## src/rtl/seq_detect_param.sv

```systemverilog
// seq_detect_param: loadable-pattern serial sequence detector with overlap control and saturating match counter
module seq_detect_param #(
  parameter int PAT_W = 5,
  parameter int CNT_W = 8,
  parameter int OVERLAP = 1,
  parameter logic [PAT_W-1:0] PAT_RST = PAT_W'(5'b10010),
  localparam int SW = $clog2(PAT_W + 1)
) (
  input  logic             clk,
  input  logic             rst,
  input  logic             en,
  input  logic             x,
  input  logic             load,
  input  logic [PAT_W-1:0] pat_in,
  input  logic             cnt_clr,
  output logic             z,
  output logic [SW-1:0]    state,
  output logic [CNT_W-1:0] match_cnt,
  output logic             cnt_sat
);
  logic [PAT_W-1:0] pat, hist, nh;
  logic [SW-1:0] vcnt, nv, nk;
  logic match, inc;
  assign cnt_sat = &match_cnt;
  assign inc = en && !load && match;
  // nk is the longest pattern prefix that ends the valid part of the new history
  always_comb begin
    nh = {hist[PAT_W-2:0], x};
    nv = (vcnt == SW'(PAT_W)) ? vcnt : vcnt + SW'(1);
    match = (nv == SW'(PAT_W)) && (nh == pat);
    nk = '0;
    for (int k = 1; k <= PAT_W; k++)
      if (k <= int'(nv) && ((nh ^ (pat >> (PAT_W - k))) & ({PAT_W{1'b1}} >> (PAT_W - k))) == '0)
        nk = SW'(k);
  end
  always_ff @(posedge clk) begin
    if (rst) begin
      pat <= PAT_RST;
      hist <= '0;
      vcnt <= '0;
      state <= '0;
      z <= 1'b0;
      match_cnt <= '0;
    end else begin
      z <= 1'b0;
      if (load) begin
        pat <= pat_in;
        hist <= '0;
        vcnt <= '0;
        state <= '0;
      end else if (en) begin
        z <= match;
        hist <= (match && OVERLAP == 0) ? '0 : nh;
        vcnt <= (match && OVERLAP == 0) ? '0 : nv;
        state <= (match && OVERLAP == 0) ? '0 : nk;
      end
      match_cnt <= cnt_clr ? CNT_W'(inc) : (inc && !cnt_sat) ? match_cnt + CNT_W'(1) : match_cnt;
    end
  end
endmodule

```

## config.mk

```make
export PLATFORM = asap7
export DESIGN_NAME = seq_detect_param
export DESIGN_NICKNAME = d
export VERILOG_FILES = /design/src/rtl/seq_detect_param.sv
export SDC_FILE = /design/constraint.sdc
export NUM_CORES = 1
export LEC_CHECK = 0
export BUFFER_PORTS_ARGS = -buffer_cell BUFx2_ASAP7_75t_R
export CAP_MARGIN = 10
export CORE_ASPECT_RATIO = 1.2
export CORE_MARGIN = 1
export CORE_UTILIZATION = 59
export CORNER = BC
export CTS_BUF_LIST = BUFx8_ASAP7_75t_R
export CTS_CLUSTER_DIAMETER = 10
export DETAILED_ROUTE_END_ITERATION = 8
export MAX_ROUTING_LAYER = M5
export PLACE_DENSITY = 0.89
export SYNTH_ARGS = -nofsm -noshare
export SYNTH_HDL_FRONTEND = slang
export SYNTH_SLANG_ARGS = --single-unit
```

## constraint.sdc

```tcl
# times in ps, capacitances in fF
create_clock -name clk -period 240 [get_ports clk]
set_clock_uncertainty 15 [all_clocks]
set_input_delay 48 -clock clk [delete_from_list [all_inputs] [get_ports clk]]
set_output_delay 48 -clock clk [all_outputs]
set_load 1 [all_outputs]
```

==> results_dict.tcl, run 1 <==
set metrics [dict create \
    ctsLongestPathBuffers 2 \
    wl_m4_um 32 \
    die_w_um 7.38 \
    syn_avg_cell_area_um2 0.132 \
    antenna_cells 0 \
    async_reset_ff_frac 0 \
    synthesis.area_um2 20.5 \
    wl_m3_um 188 \
    grt_max_degree 13 \
    critPathArrivalTime_ps 181 \
    cts_tree "built" \
    slew_headroom 0.824 \
    ioPinCount 24 \
    crit_type "reg2out" \
    grt-ovfl-total 0 \
    worstSkewPairLatency_ps 35 \
    synth_top_area_share 0.342 \
    ys_top_cells_by_count "DFFHQNx1 (24), INVx1 (21), XNOR2x2 (12)" \
    rsz0062_at_grt "true" \
    routed_wl_um 362 \
    vias_per_cell 6.26 \
    ys_seq_area_frac 0.342 \
    row_count 23 \
    tightest_slew_ps 56.3 \
    fin_crit_ps 244 \
    yosys_register_bits 24 \
    hold_viol 0 \
    setup_viol_count_final 1 \
    clock_sink_count 24 \
    end_kind "primary output" \
    final_util 0.740 \
    drt_iter0_markers 63 \
    remaining_drc_errors 0 \
    vdd_drop_max_mv 10.7 \
    yosysMostFrequentCell "DFFHQNx1" \
    postCtsHoldBufs 0 \
    synth_nets 166 \
    gp_congestion 0.529 \
    holdWs_ps 16.3 \
    violations "negative setup slack" \
    wl_m2_um 131 \
    grt_pass1_vias 1354 \
    power.density_mw_per_mm2 12500 \
    start_util 0.616 \
    status "finished, violations left" \
    cp.required_ps 177 \
    cp_max_fo 2 \
    min_path_type "in2reg" \
    layout_setup_ws_ps -4.36 \
    power.leakage_nw 16.7 \
    fmax_mhz 4090 \
    die_area_um2 62.3 \
    ys_warn_count 1 \
    synth_area_leader_cell "DFFHQNx1" \
    firstDrtPassIters 2 \
    dp_hpwl_um 277 \
    drive_above_1_share 0.473 \
    final_max_slew_viol_count 0 \
    ant_nets 0 \
    critPathLaunchType "flip-flop" \
    top_layer_used "M5" \
    vias 1453 \
    fin_crit_sh 1.02 \
    synth_flop_cell "DFFHQNx1" \
    cts_max_level 1 \
    synthTopCellsByArea "DFFHQNx1 (34%), XNOR2x2 (9.4%), OA211x2 (5.1%), NAND2x1 (4.7%), AO31x2 (4.6%)" \
    grt.total_usage 0.0983 \
    wl_per_cell_um 1.56 \
    netlist_instances 155 \
    clk_transition_reported_paths_ps 13 \
    dieHeight_um 8.45 \
    cts_made_buffers 3 \
    cap_violations 0 \
    fp.coreArea_um2 33.2 \
    grt_pass1_wl_um 587 \
    synth.distinct_cells 28 \
    clockRootBuffer "BUFx8" \
    fin_nets 199 \
    port-buffer-count 23 \
    syn2layout_area_growth_pct 20.2 \
]
path summary, 6_finish.rpt:
kind	cells past startpoint	to	from	slack, ps
setup reg to reg	7	match_cnt[2]	match_cnt[3]	28
hold / removal	2	pat[1]	rst	16
setup / recovery	5	cnt_sat	match_cnt[3]	-4
hold reg to reg	1	match_cnt[7]	match_cnt[7]	26
cells in the final DEF, fill, tap and decap left out, types with 2 or more instances in the layout:
master	Yosys	layout
DFFHQNx1	24	24
BUFx2	8	22
INVx1	21	21
BUFx3	1	15
XNOR2x2	12	12
NAND2x1	11	11
OA211x2	9	9
AND3x1	8	8
OA21x2	7	7
OR4x1	6	6
AND4x1	6	6
NOR2x1	4	4
XOR2x2	4	4
AO31x2	4	4
OR2x2	4	4
AO21x1	4	4
OAI21x1	3	3
OR3x1	4	3
AOI211x1	3	3
BUFx8	0	3
OR3x2	1	2
AND2x2	2	2
NAND3x1	2	2
AOI21x1	2	2
per-stage QoR:
| stage | area, um2 | std cells | TNS, ps | setup WS (ps) | total power [mW] |
|---|---|---|---|---|---|
| floorplan | 20.5 | 155 | 0 | 11.3 | 0.204 |
| global placement | 23.4 | 223 | 0 | 17.0 | 0.210 |
| detailed placement | 23.4 | 223 | 0 | 14.1 | 0.211 |
| CTS | 24.5 | 231 | -3.02 | -3.02 | 0.309 |
| global route | 24.6 | 232 | -7.43 | -7.43 | 0.315 |
| finish | 24.6 | 232 | -4.36 | -4.36 | 0.308 |
report_power, final:
group          internal, mW  total, mW  switching (mW)
Clock                0.0570      0.102          0.0447
Combinational        0.0277     0.0471          0.0194
Sequential            0.155      0.160         0.00450
worst max-delay path, stage by stage, from the launching register on:
cell and delay, ps:
DFFHQNx1 39, OR4x1 32, OR3x2 27, OR3x2 30, INVx6 8, BUFx6f 11
state kept, by name (all words and copies together), names as in the netlist:
| name | count |
|---|---|
| hist | 4 |
| match_cnt | 8 |
| pat | 5 |
| state | 3 |
| vcnt | 3 |
| z | 1 |
cells by family (layout without fill, tap and decap cells):
family,count (synthesis),after routing,synth area share
buffers and inverters,32,63,0.0905
AOI/OAI and AO/OA,33,33,0.209
and+or+nand+nor,50,50,0.233
xor gates and xnor gates,16,16,0.125
DFF,24,24,0.342
repair_timing:
action | in CTS | in global routing
setup endpoints to repair | 1 | 1
resized for setup | 3 | 0
setup buffers | 5 | 1
pin swaps | 3 | 0
area by class of cell:
type                    instances  area (um2)
well taps                      46        1.34
flip-flops and latches         24        7.00
fillers                       156        8.62
multi-input cells              99        11.6
repair buffers                 38        3.06
inverters                      22        1.04
clock buffers                   3       0.525
metal layers:
metal | global-route usage | vias to the layer above
M3 | 0.155 | 80
M1 | - | 589
M6 | - | 0
M5 | 0.0214 | 0
M2 | 0.157 | 769
M4 | 0.0350 | 15
M7 | - | -
Note: power is estimated with default switching activity, not from simulation.
==> run 2: changes to the inputs <==
--- a/config.mk
+++ b/config.mk
@@ -9,13 +9,13 @@
 export CAP_MARGIN = 10
 export CORE_ASPECT_RATIO = 1.2
 export CORE_MARGIN = 1
-export CORE_UTILIZATION = 59
+export CORE_UTILIZATION = 55
 export CORNER = BC
 export CTS_BUF_LIST = BUFx8_ASAP7_75t_R
 export CTS_CLUSTER_DIAMETER = 10
 export DETAILED_ROUTE_END_ITERATION = 8
 export MAX_ROUTING_LAYER = M5
-export PLACE_DENSITY = 0.89
+export PLACE_DENSITY = 0.85
 export SYNTH_ARGS = -nofsm -noshare
 export SYNTH_HDL_FRONTEND = slang
 export SYNTH_SLANG_ARGS = --single-unit
==> run 2 against run 1 <==
Compared with the run above: the run still ends with negative setup slack unresolved; critical endpoint unchanged; register-to-register slack is essentially flat; power rose by 3.0%; clock power grew 9%; critical path type unchanged; sequential share of layout area shrank 0.15 points; die area rose by 5.4%; sequential power about the same.
==> results_dict.tcl, run 2 (synthesized netlist as in run 1, its figures left out) <==
set metrics [dict create \
    grt_pass1_vias 1445 \
    dp_hpwl_um 295 \
    grt-ovfl-total 0 \
    cap_violations 0 \
    r2r-end "match_cnt[2]" \
    power.density_mw_per_mm2 12900 \
    wl_m4_um 18 \
    final_cell_mix "DFFHQNx1 (24), BUFx2 (22), INVx1 (21)" \
    largest_reg_flops 8 \
    seq_area_um2 7.00 \
    cts_made_buffers 3 \
    fin_crit_ps 243 \
    fin_crit_sh 1.01 \
    grt.total_usage 0.0950 \
    grt_pass1_wl_um 637 \
    wl_m3_um 209 \
    fin_nets 199 \
    final_common_cell "DFFHQNx1" \
    worstSkewPairLatency_ps 35 \
    vias_per_cell 6.01 \
    cp.required_ps 177 \
    dieHeight_um 8.68 \
    critPathArrivalTime_ps 180 \
    slew_headroom 0.829 \
    grt_max_degree 15 \
    top_regs "match_cnt x8, pat x5, hist x4" \
    postCtsHoldBufs 0 \
    rsz0062_at_grt "true" \
    wl_m2_um 133 \
    ff2ff_path_depth 7 \
    syn2layout_area_growth_pct 20.8 \
    place_inst 225 \
    clockRootBuffer "BUFx8" \
    final_cells 235 \
    drive_above_1_share 0.476 \
    die_area_um2 65.7 \
    ioPinCount 24 \
    end_kind "primary output" \
    ctsLongestPathBuffers 2 \
    nFillCells 184 \
    routed_wl_um 374 \
    fp.coreArea_um2 35.7 \
    antenna_cells 0 \
    tightest_slew_ps 54.7 \
    min_path_type "in2reg" \
    cts_tree "built" \
    final_max_slew_viol_count 0 \
    hold_end "pat[4]" \
    ant_nets 0 \
    row_count 24 \
    status "finished, violations left" \
    clock_sink_count 24 \
    die_w_um 7.57 \
    firstDrtPassIters 3 \
    vdd_drop_max_mv 6.39 \
    min_path_cells 2 \
    remaining_drc_errors 0 \
    hp-start "rst" \
    fmax_mhz 4110 \
    hold_viol 0 \
    drt_iter0_markers 34 \
    violations "negative setup slack" \
    cp_max_fo 2 \
    clk_transition_reported_paths_ps 14 \
    cts_max_level 1 \
    largest-register "match_cnt" \
    timing.rr.start "match_cnt[2]" \
    gp_congestion 0.552 \
    critPathLaunchType "flip-flop" \
    port-buffer-count 23 \
    setup_tns_ps -3.31 \
    start_util 0.573 \
    layout_setup_ws_ps -3.31 \
    setup_viol_count_final 1 \
    multi_input_area_um2 11.6 \
    vias 1413 \
    r2r_slack_ps 29 \
    wl_per_cell_um 1.59 \
    crit_type "reg2out" \
    power.leakage_nw 16.8 \
]
## run 2: power breakdown
| group | switching, mW | internal, mW | total (mW) |
|---|---|---|---|
| Clock | 0.0520 | 0.0591 | 0.111 |
| Combinational | 0.0193 | 0.0277 | 0.0470 |
| Sequential | 0.00454 | 0.155 | 0.160 |
## run 2: timing repair
action / in CTS / in global routing
setup buffers: 5 / 1
endpoints found under the setup margin: 1 / 1
cloned: 0 / 0
endpoints found under the hold margin: 0 / 0
pin swaps: 3 / 0
resized for setup: 4 / 0
## run 2: critical path, cell delays in order (launching register included)
cell,delay [ps]
DFFHQNx1,39
OR4x1,31
OR3x2,26
OR3x2,30
INVx6,8
BUFx6f,11
## run 2: layout make-up
class	instances	area share
multi-input combinational	99	0.470
sequential	24	0.283
timing repair buffer	38	0.124
tap	48	0.0566
inverter	22	0.0419
clock buffer	3	0.0212
clock inverter	1	0.00295
## run 2: per-stage QoR
step | cell area (um2) | hold slack, ps | setup WS, ps | power (mW) | util
after global placement | 23.5 | 23.4 | 17.2 | 0.211 | 0.658
after CTS | 24.6 | 17.0 | -3.08 | 0.318 | 0.690
after floorplan | 20.5 | 22.0 | 11.3 | 0.204 | -
after detailed placement | 23.5 | 24.1 | 13.0 | 0.211 | 0.658
after global routing | 24.7 | 15.5 | -8.58 | 0.323 | 0.692
final | 24.7 | 16.2 | -3.31 | 0.318 | 0.692
## run 2: routing by layer
metal	track usage	share of wire
M2	0.141	0.36
M3	0.170	0.56
M4	0.0150	0.048
M5	0.0237	0.032
M6	-	0
M7	-	0
## run 2: how the worst max path moves through the flow
stage	from	endpoint	slack [ps]	cells after the start
after global routing	match_cnt[2]	cnt_sat	-9	5
after detailed placement	match_cnt[1]	cnt_sat	13	5
after CTS	match_cnt[2]	cnt_sat	-3	5
final	match_cnt[2]	cnt_sat	-3	5
after global placement	match_cnt[3]	cnt_sat	17	5
after floorplan	match_cnt[0]	match_cnt[2]	11	7
